This design was run with a modified .lib file in place of the original IHP SG13G2 PDK's. Gate delays, capacitances and power were changed (see the excerpt below), so these are not the results of the original IHP SG13G2. The PDK's .lef, .gds and wire RC files are unchanged.

[src/rtl/pipe_pkg.sv]
// Shared definitions for pipeline staging logic.
//   skid_state_t : occupancy-encoded state of a two-entry skid stage
//   NOP_WORD     : instruction word used as the bubble payload
package pipe_pkg;

    typedef enum logic [1:0] {
        EMPTY = 2'd0,
        ONE   = 2'd1,
        FULL  = 2'd2
    } skid_state_t;

    localparam logic [15:0] NOP_WORD = 16'hF000;

endpackage

[src/rtl/sat_counter.sv]
// Saturating up-counter.
//   clk     : clock
//   reset_n : synchronous active-low reset, clears count
//   inc     : advance by one unless already at all-ones
//   count   : current value
module sat_counter #(
    parameter int W = 16
) (
    input  logic         clk,
    input  logic         reset_n,
    input  logic         inc,
    output logic [W-1:0] count
);

    always_ff @(posedge clk) begin
        if (!reset_n) begin
            count <= '0;
        end else if (inc && (count != {W{1'b1}})) begin
            count <= count + W'(1);
        end
    end

endmodule

[src/rtl/pipe_skid_stage.sv]
// Two-entry skid buffer pipeline stage with registered ready/valid.
//   clk, reset_n       : clock, synchronous active-low reset
//   flush              : drop everything held and the incoming payload
//   in_valid/in_ready  : upstream handshake, in_data payload
//   out_valid/out_ready: downstream handshake, out_data payload (BUBBLE when empty)
//   occupancy          : number of held payloads (0..2)
//   stall_cycles       : saturating count of cycles with out_valid & !out_ready
//
// state | meaning
// EMPTY | nothing held, main = skid = BUBBLE
// ONE   | main holds the oldest payload, skid = BUBBLE
// FULL  | main holds the oldest, skid the next; upstream is stalled
module pipe_skid_stage
    import pipe_pkg::*;
#(
    parameter int               WIDTH  = 16,
    parameter logic [WIDTH-1:0] BUBBLE = WIDTH'(NOP_WORD),
    parameter int               CNT_W  = 16
) (
    input  logic             clk,
    input  logic             reset_n,
    input  logic             flush,
    input  logic             in_valid,
    output logic             in_ready,
    input  logic [WIDTH-1:0] in_data,
    output logic             out_valid,
    input  logic             out_ready,
    output logic [WIDTH-1:0] out_data,
    output logic [1:0]       occupancy,
    output logic [CNT_W-1:0] stall_cycles
);

    skid_state_t      state_q, state_d;
    logic [WIDTH-1:0] main_q, main_d;
    logic [WIDTH-1:0] skid_q, skid_d;
    logic             in_ready_q, out_valid_q;
    logic             accept, pop;

    assign accept = in_valid & in_ready_q;
    assign pop    = out_valid_q & out_ready;

    always_ff @(posedge clk) begin
        if (!reset_n) begin
            state_q     <= EMPTY;
            main_q      <= BUBBLE;
            skid_q      <= BUBBLE;
            in_ready_q  <= 1'b1;
            out_valid_q <= 1'b0;
        end else begin
            state_q     <= state_d;
            main_q      <= main_d;
            skid_q      <= skid_d;
            // Handshake flags are registered copies of the next-state decode
            // so neither depends combinationally on this cycle's inputs.
            in_ready_q  <= (state_d != FULL);
            out_valid_q <= (state_d != EMPTY);
        end
    end

    always_comb begin
        state_d = state_q;
        main_d  = main_q;
        skid_d  = skid_q;
        if (flush) begin
            state_d = EMPTY;
            main_d  = BUBBLE;
            skid_d  = BUBBLE;
        end else begin
            unique case (state_q)
                EMPTY: begin
                    if (accept) begin
                        state_d = ONE;
                        main_d  = in_data;
                    end
                end
                ONE: begin
                    if (accept && !pop) begin
                        state_d = FULL;
                        skid_d  = in_data;
                    end else if (pop && !accept) begin
                        state_d = EMPTY;
                        main_d  = BUBBLE;
                    end else if (pop && accept) begin
                        main_d  = in_data;
                    end
                end
                FULL: begin
                    if (pop) begin
                        state_d = ONE;
                        main_d  = skid_q;
                        skid_d  = BUBBLE;
                    end
                end
                default: begin
                    state_d = EMPTY;
                    main_d  = BUBBLE;
                    skid_d  = BUBBLE;
                end
            endcase
        end
    end

    sat_counter #(
        .W(CNT_W)
    ) u_stall_cnt (
        .clk    (clk),
        .reset_n(reset_n),
        .inc    (out_valid_q & ~out_ready & ~flush),
        .count  (stall_cycles)
    );

    assign in_ready  = in_ready_q;
    assign out_valid = out_valid_q;
    assign out_data  = main_q;
    assign occupancy = state_q;

endmodule

[config.mk]
export PLATFORM = ihp-sg13g2
export DESIGN_NAME = pipe_skid_stage
export DESIGN_NICKNAME = d
export VERILOG_FILES = /design/src/rtl/pipe_pkg.sv /design/src/rtl/sat_counter.sv /design/src/rtl/pipe_skid_stage.sv
export SDC_FILE = /design/constraint.sdc
export NUM_CORES = 1
export LEC_CHECK = 0
export ABC_AREA = 1
export BUFFER_PORTS_ARGS = -buffer_cell sg13g2_buf_2
export CAP_MARGIN = 20
export CORE_ASPECT_RATIO = 0.5
export CORE_UTILIZATION = 32
export DETAILED_ROUTE_END_ITERATION = 10
export GPL_ROUTABILITY_DRIVEN = 0
export LIB_FILES = /design/modified/sg13g2_stdcell_typ_1p20V_25C.lib
export PLACE_DENSITY = 0.5
export REMOVE_ABC_BUFFERS = 1
export SLEW_MARGIN = 25
export SYNTH_ARGS = -nofsm -noshare
export SYNTH_HDL_FRONTEND = slang
export SYNTH_SLANG_ARGS = --single-unit
export TNS_END_PERCENT = 5
[constraint.sdc]
create_clock -name clk -period 1 [get_ports clk]
set_input_delay 0.3 -clock clk [delete_from_list [all_inputs] [get_ports clk]]
set_output_delay 0.3 -clock clk [all_outputs]
set_load 0.02 [all_outputs]
[ihp-sg13g2_excerpts/config.mk]
# From ihp-sg13g2/config.mk (excerpt)
# The design's config.mk overrides what is set with ?=.
export DONT_USE_CELLS += \
sg13g2_lgcp_1 \
sg13g2_sighold \
sg13g2_slgcp_1 \
sg13g2_dfrbp_2
export IO_PLACER_V ?= Metal2
export IO_PLACER_H ?= Metal3
export CORE_MARGIN ?= 17.5
export PLACE_DENSITY ?= 0.65
export MIN_ROUTING_LAYER    ?= Metal2
export MAX_ROUTING_LAYER    ?= Metal5
[ihp-sg13g2_excerpts/tech.lef]
# From ihp-sg13g2/lef/sg13g2_tech.lef (excerpt)
LAYER Metal2
  TYPE ROUTING ;
  DIRECTION VERTICAL ;
  PITCH 0.48 ;
  WIDTH 0.20 ;
END Metal2
LAYER Metal3
  TYPE ROUTING ;
  DIRECTION HORIZONTAL ;
  PITCH 0.42 ;
  WIDTH 0.20 ;
END Metal3
LAYER Metal4
  TYPE ROUTING ;
  DIRECTION VERTICAL ;
  PITCH 0.48 ;
  WIDTH 0.20 ;
END Metal4
LAYER Metal5
  TYPE ROUTING ;
  DIRECTION HORIZONTAL ;
  PITCH 0.42 ;
  WIDTH 0.20 ;
END Metal5
# From ihp-sg13g2/lef/sg13g2_stdcell.lef (excerpt)
SITE CoreSite
  CLASS CORE ;
  SIZE 0.48 BY 3.78 ;
END CoreSite
[ihp-sg13g2_excerpts/setRC.tcl]
# From ihp-sg13g2/setRC.tcl (excerpt)
# Resistance in kohm and capacitance in pF, per um of wire. Final timing uses extracted values instead.
set_layer_rc -layer Metal2 -resistance 2.53519E-03 -capacitance 1.69121E-04
set_layer_rc -layer Metal3 -resistance 1.54329E-03 -capacitance 1.82832E-04
set_layer_rc -layer Metal4 -resistance 6.31424E-04 -capacitance 1.66454E-04
set_layer_rc -layer Metal5 -resistance 6.84051E-04 -capacitance 8.57431E-05
set_wire_rc -signal -resistance 2.07259E-03 -capacitance 1.73072E-04
set_wire_rc -clock -resistance 2.48603E-03 -capacitance 1.44812E-04
[ihp-sg13g2_excerpts/modified/cells.lib]
/* modified .lib (not the original values) */
/* Excerpt of the modified library that the flow read. Cells: for some kinds of gate, the type with
   the most instances after synthesis of the first run. Some cells of the worst setup path after
   synthesis of the first run are included. Some of that path's arcs have their delay table, with
   only the index points near the path's slews and loads. The other tables are samples, cut to their
   first index points. Everything else is left out. */
/* /design/modified/sg13g2_stdcell_typ_1p20V_25C.lib (modified) */
library (sg13g2_stdcell_typ_1p20V_25C) {
  delay_model : table_lookup;
  capacitive_load_unit (1,pf);
  leakage_power_unit : "1pW";
  time_unit : "1ns";
  voltage_unit : "1V";
  input_threshold_pct_fall : 50;
  input_threshold_pct_rise : 50;
  nom_voltage : 1.2;
  output_threshold_pct_fall : 50;
  output_threshold_pct_rise : 50;
  slew_lower_threshold_pct_fall : 20;
  slew_lower_threshold_pct_rise : 20;
  slew_upper_threshold_pct_fall : 80;
  slew_upper_threshold_pct_rise : 80;
  power_lut_template (POWER_7x7ds1) {
    variable_1 : input_transition_time;
    variable_2 : total_output_net_capacitance;
  }
  lu_table_template (TIMING_DELAY_7x7ds1) {
    variable_1 : input_net_transition;
    variable_2 : total_output_net_capacitance;
  }
  power_lut_template (passive_POWER_7x1ds1) {
    variable_1 : input_transition_time;
  }
  cell (sg13g2_a21o_1) {
    area : 12.7008;
    cell_leakage_power : 74.3991;
    pin (X) {
      direction : "output";
      function : "((A1*A2)+B1)";
      timing () {
        related_pin : "A1";
        timing_sense : positive_unate;
        timing_type : combinational;
        cell_rise (TIMING_DELAY_7x7ds1) {
          index_1 ("0.0186, 0.0966");
          index_2 ("0.001, 0.0234");
          values ( \
            "0.067038, 0.125712", \
            "0.0968137, 0.155591" \
          );
        }
      }
    }
    pin (A1) {
      direction : "input";
      capacitance : 0.0034785;
    }
    pin (A2) {
      direction : "input";
      capacitance : 0.0035934;
    }
    pin (B1) {
      direction : "input";
      capacitance : 0.00336849;
    }
  }
  cell (sg13g2_buf_1) {
    area : 7.2576;
    cell_leakage_power : 69.4997;
    pin (X) {
      direction : "output";
      function : "A";
    }
    pin (A) {
      direction : "input";
      capacitance : 0.00208232;
    }
  }
  cell (sg13g2_buf_8) {
    area : 23.5872;
    pin (X) {
      direction : "output";
      function : "A";
      timing () {
        related_pin : "A";
        timing_sense : positive_unate;
        timing_type : combinational;
        cell_fall (TIMING_DELAY_7x7ds1) {
          index_1 ("0.0186, 0.0966");
          index_2 ("0.001, 0.1872");
          values ( \
            "0.0460198, 0.0938663", \
            "0.0731445, 0.121874" \
          );
        }
      }
    }
    pin (A) {
      direction : "input";
      capacitance : 0.00788052;
    }
  }
  cell (sg13g2_dfrbpq_1) {
    area : 48.9888;
    cell_leakage_power : 296.099;
    pin (Q) {
      direction : "output";
      function : "IQ";
      timing () {
        related_pin : "CLK";
        timing_sense : non_unate;
        timing_type : rising_edge;
        cell_rise (TIMING_DELAY_7x7ds1) {
          index_1 ("0.0186, 0.0966");
          index_2 ("0.0234, 0.039, 0.0648");
          values ( \
            "0.155089, 0.18541, 0.235719", \
            "0.181791, 0.212194, 0.262252" \
          );
        }
      }
    }
    pin (CLK) {
      direction : "input";
      capacitance : 0.00321283;
      internal_power () {
        rise_power (passive_POWER_7x1ds1) {
          index_1 ("0.0186, 0.0966, 0.174");
          values ( \
            "0.0135876, 0.0131124, 0.0131449" \
          );
        }
      }
    }
    pin (D) {
      direction : "input";
      capacitance : 0.00164676;
    }
    pin (RESET_B) {
      direction : "input";
      capacitance : 0.00590053;
    }
    ff (IQ,IQN) {
      clear : "RESET_B'";
      clocked_on : "CLK";
      next_state : "D";
    }
  }
  cell (sg13g2_inv_1) {
    area : 5.4432;
    cell_leakage_power : 34.6518;
    pin (Y) {
      direction : "output";
      function : "!(A)";
      timing () {
        related_pin : "A";
        timing_sense : negative_unate;
        timing_type : combinational;
        cell_rise (TIMING_DELAY_7x7ds1) {
          index_1 ("0.0186, 0.0966");
          index_2 ("0.001, 0.0234");
          values ( \
            "0.0152179, 0.0628237", \
            "0.0294767, 0.0942605" \
          );
        }
      }
    }
    pin (A) {
      direction : "input";
      capacitance : 0.00375636;
    }
  }
  cell (sg13g2_inv_2) {
    area : 7.2576;
    pin (Y) {
      direction : "output";
      function : "!(A)";
      timing () {
        related_pin : "A";
        timing_sense : negative_unate;
        timing_type : combinational;
        cell_rise (TIMING_DELAY_7x7ds1) {
          index_1 ("0.0186, 0.0966, 0.174");
          index_2 ("0.001, 0.0468, 0.078");
          values ( \
            "0.0132325, 0.0623836, 0.0943863", \
            "0.024911, 0.0937698, 0.127056", \
            "0.0305816, 0.118478, 0.155758" \
          );
        }
      }
    }
    pin (A) {
      direction : "input";
      capacitance : 0.00743409;
    }
  }
  cell (sg13g2_nand2_1) {
    area : 7.2576;
    cell_leakage_power : 64.184;
    pin (Y) {
      direction : "output";
      function : "!(A*B)";
      internal_power () {
        related_pin : "B";
        rise_power (POWER_7x7ds1) {
          index_1 ("0.0186, 0.0966");
          index_2 ("0.001, 0.0234");
          values ( \
            "0.00308822, 0.0033218", \
            "0.00284671, 0.00310629" \
          );
        }
      }
    }
    pin (A) {
      direction : "input";
      capacitance : 0.00363627;
    }
    pin (B) {
      direction : "input";
      capacitance : 0.00375243;
    }
  }
  cell (sg13g2_nand2_2) {
    area : 10.8864;
    pin (Y) {
      direction : "output";
      function : "!(A*B)";
      timing () {
        related_pin : "A";
        timing_sense : negative_unate;
        timing_type : combinational;
        cell_fall (TIMING_DELAY_7x7ds1) {
          index_1 ("0.0186, 0.0966, 0.174, 0.3294");
          index_2 ("0.001, 0.0468");
          values ( \
            "0.0144347, 0.0668132", \
            "0.0253054, 0.0883402", \
            "0.0314389, 0.107038", \
            "0.0396945, 0.136457" \
          );
        }
      }
    }
    pin (A) {
      direction : "input";
      capacitance : 0.00704544;
    }
    pin (B) {
      direction : "input";
      capacitance : 0.00719854;
    }
  }
  cell (sg13g2_o21ai_1) {
    area : 9.072;
    cell_leakage_power : 50.656;
    pin (Y) {
      direction : "output";
      function : "!((A1+A2)*B1)";
      timing () {
        related_pin : "A1";
        timing_sense : negative_unate;
        timing_type : combinational;
        cell_rise (TIMING_DELAY_7x7ds1) {
          index_1 ("0.0186, 0.0966, 0.174");
          index_2 ("0.001, 0.0234");
          values ( \
            "0.0487943, 0.163248", \
            "0.0696043, 0.186903", \
            "0.0831353, 0.207148" \
          );
        }
      }
      internal_power () {
        related_pin : "B1";
        rise_power (POWER_7x7ds1) {
          index_1 ("0.0186, 0.0966");
          index_2 ("0.001, 0.0234, 0.039");
          values ( \
            "0.0017434, 0.00227209, 0.00226424", \
            "0.00158552, 0.00202911, 0.00206923" \
          );
        }
      }
    }
    pin (A1) {
      direction : "input";
      capacitance : 0.00330412;
    }
    pin (A2) {
      direction : "input";
      capacitance : 0.00327379;
    }
    pin (B1) {
      direction : "input";
      capacitance : 0.00314544;
    }
  }
  cell (sg13g2_tiehi) {
    area : 7.2576;
    cell_leakage_power : 45.8722;
    pin (L_HI) {
      direction : "output";
      function : "1";
    }
  }
  cell (sg13g2_xnor2_1) {
    area : 14.5152;
    cell_leakage_power : 97.3835;
    pin (Y) {
      direction : "output";
      function : "!(A^B)";
      timing () {
        related_pin : "A";
        timing_sense : non_unate;
        timing_type : combinational;
        cell_rise (TIMING_DELAY_7x7ds1) {
          index_1 ("0.0186, 0.0966");
          index_2 ("0.001, 0.0234");
          values ( \
            "0.0484125, 0.165909", \
            "0.0729246, 0.194539" \
          );
        }
      }
    }
    pin (A) {
      direction : "input";
      capacitance : 0.00489096;
    }
    pin (B) {
      direction : "input";
      capacitance : 0.00442683;
    }
  }
}
# results with the modified .lib
* Cells and area after synthesis of the first run, for the excerpt's cell types
** Cells by type
- inv_1 :: count 101, area of all instances 549.8 µm²
- nand2_1 :: count 76, area of all instances 551.6 µm²
- o21ai_1 :: count 65, area of all instances 589.7 µm²
- dfrbpq_1 :: count 52, area of all instances 2547.4 µm²
- buf_1 :: count 12, area of all instances 87.1 µm²
- a21o_1 :: count 4, area of all instances 50.8 µm²
- inv_2 :: count 4, area of all instances 29.0 µm²
- xnor2_1 :: count 2, area of all instances 29.0 µm²
- nand2_2 :: count 2, area of all instances 21.8 µm²
- buf_8 :: count 1, area of all instances 23.6 µm²
- tiehi :: count 1, area of all instances 7.3 µm²
- other types (6) :: count 81, area of all instances 767.4 µm²
- total :: count 401, area of all instances 5254.4 µm²

* Slew, load and delay along the worst setup path after synthesis of the first run
OpenSTA, ideal clock, no wires.
** Launch
- Path kind :: reg-to-reg
- Clock arrival at the launching flip-flop :: 0.0000 ns
** Arc by arc
- dfrbpq_1 :: arc CLK to Q, edges rise to rise, input transition 0.0000 ns, fanout 4, load capacitance 0.0340 pF, cell delay 0.1692 ns, output arrival 0.1692 ns
- nand2_2 :: arc A to Y, edges rise to fall, input transition 0.1018 ns, fanout 2, load capacitance 0.0104 pF, cell delay 0.0388 ns, output arrival 0.2080 ns
- inv_2 :: arc A to Y, edges fall to rise, input transition 0.0296 ns, fanout 3, load capacitance 0.0112 pF, cell delay 0.0265 ns, output arrival 0.2345 ns
- nand4_1 :: arc A to Y, edges rise to fall, input transition 0.0237 ns, fanout 1, load capacitance 0.0037 pF, cell delay 0.0418 ns, output arrival 0.2763 ns
- inv_1 :: arc A to Y, edges fall to rise, input transition 0.0455 ns, fanout 3, load capacitance 0.0110 pF, cell delay 0.0441 ns, output arrival 0.3204 ns
- nand4_1 :: arc A to Y, edges rise to fall, input transition 0.0420 ns, fanout 3, load capacitance 0.0140 pF, cell delay 0.0885 ns, output arrival 0.4089 ns
- inv_2 :: arc A to Y, edges fall to rise, input transition 0.0986 ns, fanout 4, load capacitance 0.0147 pF, cell delay 0.0458 ns, output arrival 0.4547 ns
- nand4_1 :: arc A to Y, edges rise to fall, input transition 0.0375 ns, fanout 2, load capacitance 0.0109 pF, cell delay 0.0745 ns, output arrival 0.5292 ns
- inv_2 :: arc A to Y, edges fall to rise, input transition 0.0832 ns, fanout 5, load capacitance 0.0186 pF, cell delay 0.0481 ns, output arrival 0.5773 ns
- nand4_1 :: arc A to Y, edges rise to fall, input transition 0.0410 ns, fanout 1, load capacitance 0.0033 pF, cell delay 0.0431 ns, output arrival 0.6204 ns
- buf_4 :: arc A to X, edges fall to fall, input transition 0.0420 ns, fanout 7, load capacitance 0.0327 pF, cell delay 0.0699 ns, output arrival 0.6903 ns
- buf_8 :: arc A to X, edges fall to fall, input transition 0.0292 ns, fanout 10, load capacitance 0.0358 pF, cell delay 0.0587 ns, output arrival 0.7490 ns
- nand3_1 :: arc A to Y, edges fall to rise, input transition 0.0213 ns, fanout 1, load capacitance 0.0039 pF, cell delay 0.0181 ns, output arrival 0.7671 ns
- nand3_1 :: arc C to Y, edges rise to fall, input transition 0.0240 ns, fanout 1, load capacitance 0.0037 pF, cell delay 0.0391 ns, output arrival 0.8062 ns
- inv_1 :: arc A to Y, edges fall to rise, input transition 0.0348 ns, fanout 1, load capacitance 0.0016 pF, cell delay 0.0196 ns, output arrival 0.8259 ns
** End of the path
- Arrival :: 0.8259 ns
- Data required time :: 0.9205 ns
- Slack :: 0.0946 ns

# results with the modified .lib
==> results of run 1 <==
==> power breakdown <==
group | total [mW] | internal [mW] | switching, mW
registers | 3.51 | 3.49 | 0.0196
clock network | 1.59 | 1.02 | 0.571
logic | 0.379 | 0.155 | 0.224
total | 5.49 | 4.67 | 0.815
==> area by class of cell <==
| type | instances | area [sq um] |
|---|---|---|
| flip-flops and latches | 52 | 2549 |
| multi-input cells | 225 | 1949 |
| tie cells | 52 | 377.4 |
| inverters | 105 | 580.6 |
| repair buffers | 97 | 865.5 |
| fillers | 1040 | 9141 |
| clock buffers | 13 | 270.3 |
==> cell usage in the layout (no fill, tap or decap) <==
master    synthesis  layout
a21o_1            4       4
a22oi_1           3       3
buf_1            12      28
buf_2             2      64
buf_4             3       8
buf_8             1      10
dfrbpq_1         52      51
dfrbpq_2          0       1
inv_1           101     100
inv_2             4       5
nand2_1          76      76
nand2_2           2       2
nand2b_1         11      11
nand3_1          56      56
nand4_1           6       6
o21ai_1          65      65
tiehi             1      52
xnor2_1           2       2
==> routing by layer <==
layer / track usage (%) / routed length, microns / vias up
Metal5: 0 / 0 / -
Metal4: 0.1503 / 108 / 0
Metal3: 8.412 / 4497 / 23
Metal2: 13.33 / 5613 / 1112
Metal1: - / - / 1517
==> worst paths after layout <==
check,from,to
worst max register to register,u_stall_cnt.count[1],u_stall_cnt.count[3]
worst min-delay path,out_data[13],out_data[13]
worst min register to register,out_data[13],out_data[13]
worst max-delay path,u_stall_cnt.count[1],u_stall_cnt.count[3]
==> worst reg2reg max path, stage by stage, from the launching register on <==
cell and delay (ps):
dfrbpq_2 130, nand2_2 30, inv_2 30, nand4_1 40
inv_1 50, nand4_1 80, inv_2 30, nand4_1 90
inv_2 30, nand4_1 40, buf_4 70, buf_1 70
nand3_1 20, nand3_1 50, inv_1 20
==> per-stage QoR <==
stage / setup slack [ps] / cell area, sq um / hold slack [ps] / std cells
2_1_floorplan: -240.5 / 5452 / 188.6 / 434
3_3_place_gp: 50.70 / 6314 / 194.9 / 531
3_5_place_dp: 48.06 / 6314 / 197.4 / 531
4_1_cts: 58.97 / 6584 / 202.4 / 544
5_1_grt: -12.09 / 6592 / 214.7 / 544
6_report: 111.3 / 6592 / 199.8 / 544
==> cell usage after synthesis (all sizes together) <==
library cell | n | area share (%)
nand2b | 11 | 1.9
xnor2 | 2 | 0.55
nand4 | 6 | 1.2
a22oi | 3 | 0.62
nand2 | 78 | 11
nand3 | 56 | 9.7
a21o | 4 | 0.97
dfrbpq | 52 | 48
o21ai | 65 | 11
tiehi | 1 | 0.14
inv | 105 | 11
buf | 18 | 3.3
==> sequential cells by signal, indices dropped and copies added (netlist names) <==
name               flops
in_ready               1
skid_q                16
out_data              16
u_stall_cnt.count     16
out_valid              1
occupancy              2
==> kinds of logic after synthesis <==
logic type	Yosys count	share of synthesized area [%]
xor+xnor	2	0.5525
flops	52	48.48
other cells	1	0.1381
buf+inv	123	14.30
simple gates	151	23.72
compound gates	72	12.81
==> summary.md, run 1 <==
| Metric | Value |
|---|---|
| Result of the run | `finished, final reports clean` |
| Hold-critical path depth | `2` |
| Worst endpoint data arrival time | `930 ps` |
| Biggest cell delay along the critical path | `130 ps` |
| Overflow after GRT | `0` |
| Average size of a mapped cell | `about 13 sq um` |
| Total number of vias | `2,652` |
| Series of cell instances along the critical path | `nand2_2, inv_2, nand4_1, inv_1, nand4_1, inv_2, nand4_1, inv_2, nand4_1, buf_4, buf_1, nand3_1, nand3_1, inv_1` |
| Class of the tightest hold or removal check | `reg -> reg` |
| Number of levels the H-tree was split into | `3` |
| Number of antenna violations at the first check in global routing | `0` |
| HPWL after DPL | `between 7 and 8 mm` |
| Pins over their fanout limit | `0` |
| Later-pin clock latency in the skew report | `120 ps` |
| Placement row count | `23` |
| Number of hold-repair buffers added at the cts stage | `0` |
| Final hold viol count | `0` |
| Floorplan die area | `27,160 sq um` |
| Total power | `5.485 mW` |
| Crit-path slowest cell | `dfrbpq_2` |
| Share of cells above drive strength 1 | `16.54%` |
| Synth cell types | `17` |
| Combined area of all synthesized cells | `5255 sq um` |
| PortBufs | `56` |
| Total number of nets in the final design | `563` |
| Number of well-tap cells placed | `0` |
| Total CTS buffers | `9` |
| Count of instances resized after the clock tree is built | `0` |
| Clock Sinks | `52` |
| Post-CTS Setup Inserts | `0` |
| Maximum number of pins on one net before global-route repair | `9` |
| Number of stages on the worst setup path | `14` |
| Ys Warns | `1` |
| Final ANT Viol Nets | `0` |
| Kind of end point of the critical path | `flip-flop` |
| Number of violations of the max-capacitance limit | `0` |
| Setup repair after global routing missed its margin | `true` |
| Power density cells | `between 800 and 900 nW/um^2` |
| Type of the worst setup path | `reg -> reg` |
| Initial Utilization | `33.40%` |
| Leakage | `453.5 nW` |
| Number of design-rule violations left by the first detailed-router iteration | `137` |
| Via/cell ratio | `~5` |
| Clock slew at the register clock pins of the worst setup and hold paths | `20 ps` |
| Min Tclk post-route | `888.7 ps` |
| Most common cell type on the critical path | `nand4_1` |
| Count of inserted antenna diode cells | `0` |
| Number of global-route vias before repair | `2,721` |
| I/O pin count | `57` |
| Minimum setup slack among reg-to-reg paths | `110 ps` |
| Largest driver fanout on the critical path | `8` |
| Sum of routed wire length over all layers | `around 10 mm` |
| TritonCTS clock tree | `done` |
| Fin Clk Skew | `2.271 ps` |
| Slew Viols, Final | `0` |
| Wirelength per Cell | `18.78 microns` |
| Final setup violating endpoints | `0` |
| Required time at the endpoint of the critical path | `~1100 ps` |
| Area growth from synthesis to final layout | `25.45%` |
| Critical path startpoint category | `flip-flop` |
| Number of optimization iterations in the first detailed-route pass | `4` |
| Slew at the pin closest to its max-slew limit | `148.8 ps` |
| Die width | `216.2 microns` |
| Post-route clock period utilization | `88.87%` |
| Number of instances in the synthesized netlist | `401` |
| Number of buffers and inverters on the critical path | `7` |
| Kind of cell adding the most delay to the critical path | `simple AND/OR/NAND/NOR gates` |
| Total global routing track utilization | `5.312%` |
| Register area share after synthesis | `48.48%` |
| Vert. Die Dim | `125.6 microns` |
| Post-detailed-route DRC marker count | `0` |
| Max rail drop VDD | `14,260 uV` |
| Number of buffers between clock root and the deepest sink | `2` |
| Wire length of the first global-routing pass | `16.57 mm` |
| CTS Root Buffer Type | `buf_8` |
| Synthesis-stage register bit count | `52` |
| Core outline area | `~16,000 sq um` |
| FMAX | `~1100 MHz` |
| Final sum of negative setup slack | `0 ps` |
| Layout Utilization | `41.90%` |
| Worst slew slack as a fraction of its limit | `94.06%` |
| R2R depth | `14` |
Note: power is estimated with default switching activity, not from simulation.
==> run 2: changes to the inputs <==
--- a/config.mk
+++ b/config.mk
@@ -6,14 +6,14 @@
 export NUM_CORES = 1
 export LEC_CHECK = 0
 export ABC_AREA = 1
-export BUFFER_PORTS_ARGS = -buffer_cell sg13g2_buf_2
 export CAP_MARGIN = 20
 export CORE_ASPECT_RATIO = 0.5
 export CORE_UTILIZATION = 32
 export DETAILED_ROUTE_END_ITERATION = 10
+export DONT_BUFFER_PORTS = 1
 export GPL_ROUTABILITY_DRIVEN = 0
 export LIB_FILES = /design/modified/sg13g2_stdcell_typ_1p20V_25C.lib
-export PLACE_DENSITY = 0.5
+export PLACE_DENSITY = 0.46
 export REMOVE_ABC_BUFFERS = 1
 export SLEW_MARGIN = 25
 export SYNTH_ARGS = -nofsm -noshare
# results with the modified .lib
==> summary.md, run 2 (synthesis gave the netlist of run 1 again) <==
| Metric | Value |
|---|---|
| Most frequent standard cell in the layout excluding fill and tap cells | `inv_1` |
| FMAX | `1118 MHz (-0.62%)` |
| Clock Sinks | `52 (unchanged)` |
| Final hold viol count | `0 (unchanged)` |
| Result of the run | `finished, final reports clean` |
| Initial Utilization | `33.40% (unchanged)` |
| CTS Root Buffer Type | `buf_8` |
| Metal3 Wirelength | `4.670 mm (+3.8%)` |
| Leakage | `473.7 nW (+4.5%)` |
| Min Tclk post-route | `894.2 ps (+5.511 ps)` |
| Clock slew at the register clock pins of the worst setup and hold paths | `20 ps (about the same)` |
| Endpoint of the worst register-to-register path | `u_stall_cnt.count[4]` |
| Pins over their fanout limit | `0 (unchanged)` |
| Power density cells | `879.3 nW/um^2 (+5.7%)` |
| Slew Viols, Final | `0 (unchanged)` |
| Area growth from synthesis to final layout | `16.99%` |
| Maximum number of pins on one net before global-route repair | `18 (+9)` |
| PortBufs | `0 (-100%)` |
| Total number of vias | `2,454 (-7.5%)` |
| End point of the worst hold path | `skid_q[14]` |
| Hold path startpoint | `skid_q[14]` |
| Via/cell ratio | `4.948 (+1.5%)` |
| Required time at the endpoint of the critical path | `1040 ps (about the same)` |
| Wirelength per Cell | `20.70 microns (+10%)` |
| Type of the worst setup path | `reg -> reg` |
| Worst slew slack as a fraction of its limit | `92.82% (-1.2 points)` |
| Number of design-rule violations left by the first detailed-router iteration | `129 (-5.8%)` |
| Fin area | `6147 sq um (-6.7%)` |
| Die width | `216.2 microns (unchanged)` |
| Minimum setup slack among reg-to-reg paths | `110 ps (about the same)` |
| Number of optimization iterations in the first detailed-route pass | `4 (unchanged)` |
| Number of levels the H-tree was split into | `3 (unchanged)` |
| Number of global-route vias before repair | `2,522 (-7.3%)` |
| Post-detailed-route DRC marker count | `0 (unchanged)` |
| Wire length of the first global-routing pass | `15.87 mm (-4.3%)` |
| Fin Clk Skew | `3.303 ps (+1.032 ps)` |
| Launch instance of the worst register-to-register path | `u_stall_cnt.count[1]` |
| HPWL after DPL | `7.960 mm (-0.20%)` |
| Core outline area | `15,730 sq um (unchanged)` |
| Total global routing track utilization | `5.204% (-0.11 points)` |
| Footprint of the multi-input gates | `1949 sq um (unchanged)` |
| Most frequent cells in the layout | `inv_1 (100), nand2_1 (76), o21ai_1 (65)` |
| Hold-critical path depth | `2 (unchanged)` |
| Kind of end point of the critical path | `flip-flop` |
| Layout Utilization | `39.07% (-2.8 points)` |
| Critical path startpoint category | `flip-flop` |
| Later-pin clock latency in the skew report | `120 ps (about the same)` |
| Count of inserted antenna diode cells | `0 (unchanged)` |
| Vert. Die Dim | `125.6 microns (unchanged)` |
| Worst endpoint data arrival time | `940 ps (about the same)` |
| Slew at the pin closest to its max-slew limit | `180.1 ps (+31.27 ps)` |
| Total number of nets in the final design | `515 (-8.5%)` |
| Class of the tightest hold or removal check | `reg -> reg` |
| R2R depth | `14 (unchanged)` |
| Final setup violating endpoints | `0 (unchanged)` |
| Floorplan die area | `27,160 sq um (unchanged)` |
| Largest driver fanout on the critical path | `6 (-2)` |
| Post-placement cell area | `5864 sq um (-7.1%)` |
| Number of violations of the max-capacitance limit | `0 (unchanged)` |
| Metal2 wire length | `5.538 mm (-1.3%)` |
| Overflow after GRT | `0 (unchanged)` |
| Placement row count | `23 (unchanged)` |
| Max rail drop VDD | `18,020 uV (+26%)` |
| Share of cells above drive strength 1 | `6.855% (-9.7 points)` |
| Filler instances | `1,034 (-0.58%)` |
| Number of buffers between clock root and the deepest sink | `2 (unchanged)` |
| Area occupied by registers | `2547 sq um (about the same)` |
| Total CTS buffers | `9 (unchanged)` |
| Total length of routed Metal4 wires | `59 microns (-45%)` |
| Number of well-tap cells placed | `0 (unchanged)` |
| Number of antenna violations at the first check in global routing | `0 (unchanged)` |
| Post-route clock period utilization | `89.42% (+0.55 points)` |
| Final ANT Viol Nets | `0 (unchanged)` |
| I/O pin count | `57 (unchanged)` |
| Sum of routed wire length over all layers | `10.27 mm (+0.48%)` |
| TritonCTS clock tree | `done` |
run 2: cell count changes in the layout (fill, tap and decap cells not counted), sizes merged:
| cell | change |
|---|---|
| buf | -48 |
run 2: through the flow:
stage                     std cells  hold slack [ps]  TNS [ps]  power, mW  worst slack (ps)
after floorplan                 434            188.6     -4681      3.743            -240.5
after global placement          482            197.0         0      3.847             80.02
after detailed placement        482            198.3         0      3.846             77.85
after CTS                       495            203.3         0      5.468             90.21
after global routing            496            210.3    -20.65      5.576            -7.087
final                           496            202.3         0      5.405             105.8
run 2: layout make-up:
| cell class | count | area share, % |
|---|---|---|
| inverter | 105 | 9.445 |
| timing repair buffer | 49 | 6.877 |
| tie | 52 | 6.139 |
| multi-input combinational | 225 | 31.70 |
| sequential | 52 | 41.44 |
| clock buffer | 13 | 4.398 |
run 2: worst max-delay path by stage:
stage | startpoint | end | slack [ps] | cells after the start
global route | u_stall_cnt.count[1] | u_stall_cnt.count[8] | -7 | 14
detailed placement | out_ready | skid_q[9] | 80 | 10
finish | u_stall_cnt.count[1] | u_stall_cnt.count[4] | 110 | 14
global placement | out_ready | skid_q[9] | 80 | 10
CTS | u_stall_cnt.count[1] | u_stall_cnt.count[8] | 90 | 14
floorplan | occupancy[1] | out_data[0] | -240 | 10
run 2: per-layer routing:
layer	track usage [%]	part of all wire, %	vias to the layer above
Metal5	0	0	-
Metal4	0	0.57	0
Metal3	8.836	45	10
Metal2	12.41	54	1022
Metal1	-	-	1422
run 2: worst max-delay path: stages, from the launching register on:
cell,delay [ps]
dfrbpq_1,130
nand2_2,30
inv_2,30
nand4_1,70
inv_2,40
nand4_1,80
inv_2,50
nand4_1,80
inv_2,30
nand4_1,50
buf_1,100
nand2b_1,40
nand2_1,20
nand2b_1,40
inv_1,20
run 2: timing repair:
| item | in CTS | in global routing |
|---|---|---|
| setup buffers | 0 | 1 |
| hold buffers | 0 | 0 |
| endpoints found under the setup margin | 0 | 12 |
| resized for setup | 0 | 3 |
run 2: power by group:
| part | total (mW) | switching, mW | internal [mW] |
|---|---|---|---|
| Sequential | 3.54 | 0.0448 | 3.49 |
| Combinational | 0.279 | 0.172 | 0.107 |
| Clock | 1.59 | 0.565 | 1.02 |
==> run 3: changes to the inputs <==
--- a/config.mk
+++ b/config.mk
@@ -13,7 +13,7 @@
 export DONT_BUFFER_PORTS = 1
 export GPL_ROUTABILITY_DRIVEN = 0
 export LIB_FILES = /design/modified/sg13g2_stdcell_typ_1p20V_25C.lib
-export PLACE_DENSITY = 0.46
+export PLACE_DENSITY = 0.47
 export REMOVE_ABC_BUFFERS = 1
 export SLEW_MARGIN = 25
 export SYNTH_ARGS = -nofsm -noshare
==> constraint.sdc (replaced) <==
create_clock -name clk -period 0.8 [get_ports clk]
set_input_delay 0.24 -clock clk [delete_from_list [all_inputs] [get_ports clk]]
set_output_delay 0.24 -clock clk [all_outputs]
set_load 0.02 [all_outputs]
# results with the modified .lib
==> summary.md, run 3 (synthesis gave the netlist of run 1 again) <==
| Metric | Value |
|---|---|
| Result of the run | `complete, but fails checks` |
| Failing checks | `negative setup slack` |
| Internal power of the cells | `5.818 mW (+26%)` |
| Setup repair after global routing missed its margin | `true` |
| Post-route clock period utilization | `106.5% (+17 points)` |
| Number of stages on the worst setup path | `16 (+2)` |
| HPWL after DPL | `8.105 mm (+1.8%)` |
| Placement row count | `23 (unchanged)` |
| Worst slew slack as a fraction of its limit | `94.22% (+1.4 points)` |
| Required time at the endpoint of the critical path | `840 ps (-200 ps)` |
| Kind of cell adding the most delay to the critical path | `buffers and inverters` |
| Most frequent standard cell in the layout excluding fill and tap cells | `inv_1` |
| Max rail drop VDD | `10,150 uV (-44%)` |
| Total number of vias | `2,641 (+7.6%)` |
| Wire length of the first global-routing pass | `16.68 mm (+5.1%)` |
| Total power | `6.784 mW (+26%)` |
| Class of the tightest hold or removal check | `in -> reg` |
| Initial Utilization | `33.40% (unchanged)` |
| Minimum setup slack among reg-to-reg paths | `-50 ps (-160 ps)` |
| Final sum of negative setup slack | `-633.4 ps (-633.4 ps)` |
| PortBufs | `0 (unchanged)` |
| Floorplan die area | `27,160 sq um (unchanged)` |
| Number of global-route vias before repair | `2,683 (+6.4%)` |
| Critical path startpoint category | `flip-flop` |
| Endpoint of the worst register-to-register path | `u_stall_cnt.count[3]` |
| Clock Sinks | `52 (unchanged)` |
| Total global routing track utilization | `5.377% (+0.17 points)` |
| Pins over their fanout limit | `0 (unchanged)` |
| Worst Slack Setup Final | `-52.05 ps (-157.9 ps)` |
| Leakage | `451.6 nW (-4.7%)` |
| Crit-path slowest cell | `dfrbpq_2` |
| Metal2 wire length | `5.598 mm (+1.1%)` |
| Via/cell ratio | `4.891 (-1.1%)` |
| Count of inserted antenna diode cells | `0 (unchanged)` |
| Later-pin clock latency in the skew report | `120 ps (about the same)` |
| Kind of end point of the critical path | `flip-flop` |
| Layout Utilization | `41.86% (+2.8 points)` |
| Power density cells | `1030 nW/um^2 (+17%)` |
| Largest driver fanout on the critical path | `2 (-4)` |
| Switching component of the power | `966.1 uW (+23%)` |
| Number of violations of the max-capacitance limit | `0 (unchanged)` |
| Fin Clk Skew | `1.659 ps (-1.644 ps)` |
| I/O pin count | `57 (unchanged)` |
| Most common cell type on the critical path | `buf_1` |
| CTS Root Buffer Type | `buf_8` |
| Launch instance of the worst register-to-register path | `u_stall_cnt.count[0]` |
| Post-detailed-route DRC marker count | `0 (unchanged)` |
| Total CTS buffers | `9 (unchanged)` |
| Worst hold margin | `172.3 ps (-29.95 ps)` |
| Number of design-rule violations left by the first detailed-router iteration | `109 (-16%)` |
| Biggest cell delay along the critical path | `130 ps (about the same)` |
| Number of well-tap cells placed | `0 (unchanged)` |
| Number of levels the H-tree was split into | `3 (unchanged)` |
| Overflow after GRT | `0 (unchanged)` |
| FMAX | `1174 MHz (+4.9%)` |
| Die width | `216.2 microns (unchanged)` |
| TritonCTS clock tree | `done` |
| Number of buffers between clock root and the deepest sink | `2 (unchanged)` |
| Number of antenna violations at the first check in global routing | `0 (unchanged)` |
| Most frequent cells in the layout | `inv_1 (99), buf_1 (73), nand2_1 (71)` |
| Type of the worst setup path | `reg -> reg` |
| Combinational Power Share | `5.9% (+0.7 points)` |
| Sum of routed wire length over all layers | `10.26 mm (about the same)` |
| R2R depth | `16 (+2)` |
| Series of cell instances along the critical path | `nand2_2, buf_1, buf_1, buf_1, buf_1, buf_1, buf_1, buf_1, buf_1, buf_1, buf_1, o21ai_1, nand2_1, nand3_1, nand3_1, inv_1` |
| Beginning of the critical path | `u_stall_cnt.count[0]` |
| Slew at the pin closest to its max-slew limit | `144.9 ps (-35.26 ps)` |
| Metal3 Wirelength | `4.571 mm (-2.1%)` |
| Portion of total power attributed to sequential cells | `65.2% (-0.3 points)` |
| Vert. Die Dim | `125.6 microns (unchanged)` |
| Share of cells above drive strength 1 | `9.259% (+2.4 points)` |
| Placement Setup Slack | `-47.61 ps (-125.5 ps)` |
| Total number of nets in the final design | `559 (+8.5%)` |
| Min Tclk post-route | `852.1 ps (-42.14 ps)` |
| Final hold viol count | `0 (unchanged)` |
| Wirelength per Cell | `19.00 microns (-8.2%)` |
| Maximum number of pins on one net before global-route repair | `18 (unchanged)` |
| Final setup violating endpoints | `16 (+16)` |
| Slew Viols, Final | `0 (unchanged)` |
| Clock slew at the register clock pins of the worst setup and hold paths | `20 ps (about the same)` |
| Switch share | `14.24% (-0.24 points)` |
| Proportion of power drawn by the clock network | `29.0% (-0.3 points)` |
| Area growth from synthesis to final layout | `25.35%` |
| Number of hold-repair buffers added at the cts stage | `0 (unchanged)` |
| Final ANT Viol Nets | `0 (unchanged)` |
| Total length of routed Metal4 wires | `90 microns (+53%)` |
| Number of optimization iterations in the first detailed-route pass | `4 (unchanged)` |
| Worst endpoint data arrival time | `900 ps (-40 ps)` |
| Capture point of the critical path | `u_stall_cnt.count[3]` |
| Core outline area | `15,730 sq um (unchanged)` |
| Number of buffers and inverters on the critical path | `11 (+5)` |
==> run 3: cell types whose count changed in the layout (fill, tap and decap cells not counted), moves of 4 or more <==
cell / change
buf_8: +6
nand2_2: +5
dfrbpq_1: -4
dfrbpq_2: +4
nand2_1: -5
buf_1: +38
==> run 3: metal layers <==
metal | track usage (%) | vias to the layer above | share of wire (%)
Metal1 | - | 1517 | -
Metal2 | 13.09 | 1103 | 55
Metal3 | 8.923 | 21 | 45
Metal4 | 0 | 0 | 0.88
Metal5 | 0 | - | 0
==> run 3: final cells by class <==
class / count / area [sq um]
Clock buffer: 13 / 270.3
Fill cell: 1034 / 9146
Inverter: 105 / 582.4
Multi-Input combinational cell: 225 / 1967
Sequential cell: 52 / 2555
Tie cell: 52 / 377.4
Timing Repair Buffer: 93 / 834.6
==> run 3: worst min path at each step <==
| stage | endpoint | slack [ps] | start | cells after the start |
|---|---|---|---|---|
| after floorplan | skid_q[15] | 190 | skid_q[15] | 2 |
| after global placement | skid_q[12] | 200 | skid_q[12] | 2 |
| after detailed placement | skid_q[12] | 200 | skid_q[12] | 2 |
| after CTS | u_stall_cnt.count[15] | 170 | reset_n | 2 |
| after global routing | u_stall_cnt.count[15] | 160 | reset_n | 2 |
| final | u_stall_cnt.count[15] | 170 | reset_n | 2 |
==> run 3: what timing repair did <==
item / CTS / global route
pin swaps: 5 / 0
endpoints found under the setup margin: 16 / 40
resized for setup: 0 / 13
setup buffers: 19 / 0
==> run 3: stage by stage <==
step / instances / area, sq um
5_1_grt: 540 / 6586
6_report: 540 / 6586
3_5_place_dp: 508 / 6145
3_3_place_gp: 508 / 6145
2_1_floorplan: 434 / 5452
4_1_cts: 540 / 6554
==> run 3: power by group through the flow <==
stage	clock [mW]	combinational, mW	sequential, mW
after floorplan	0	0.227	4.45
after global placement	0	0.395	4.45
after detailed placement	0	0.394	4.45
after CTS	2.03	0.397	4.42
after global routing	2.14	0.450	4.43
final	1.96	0.397	4.42
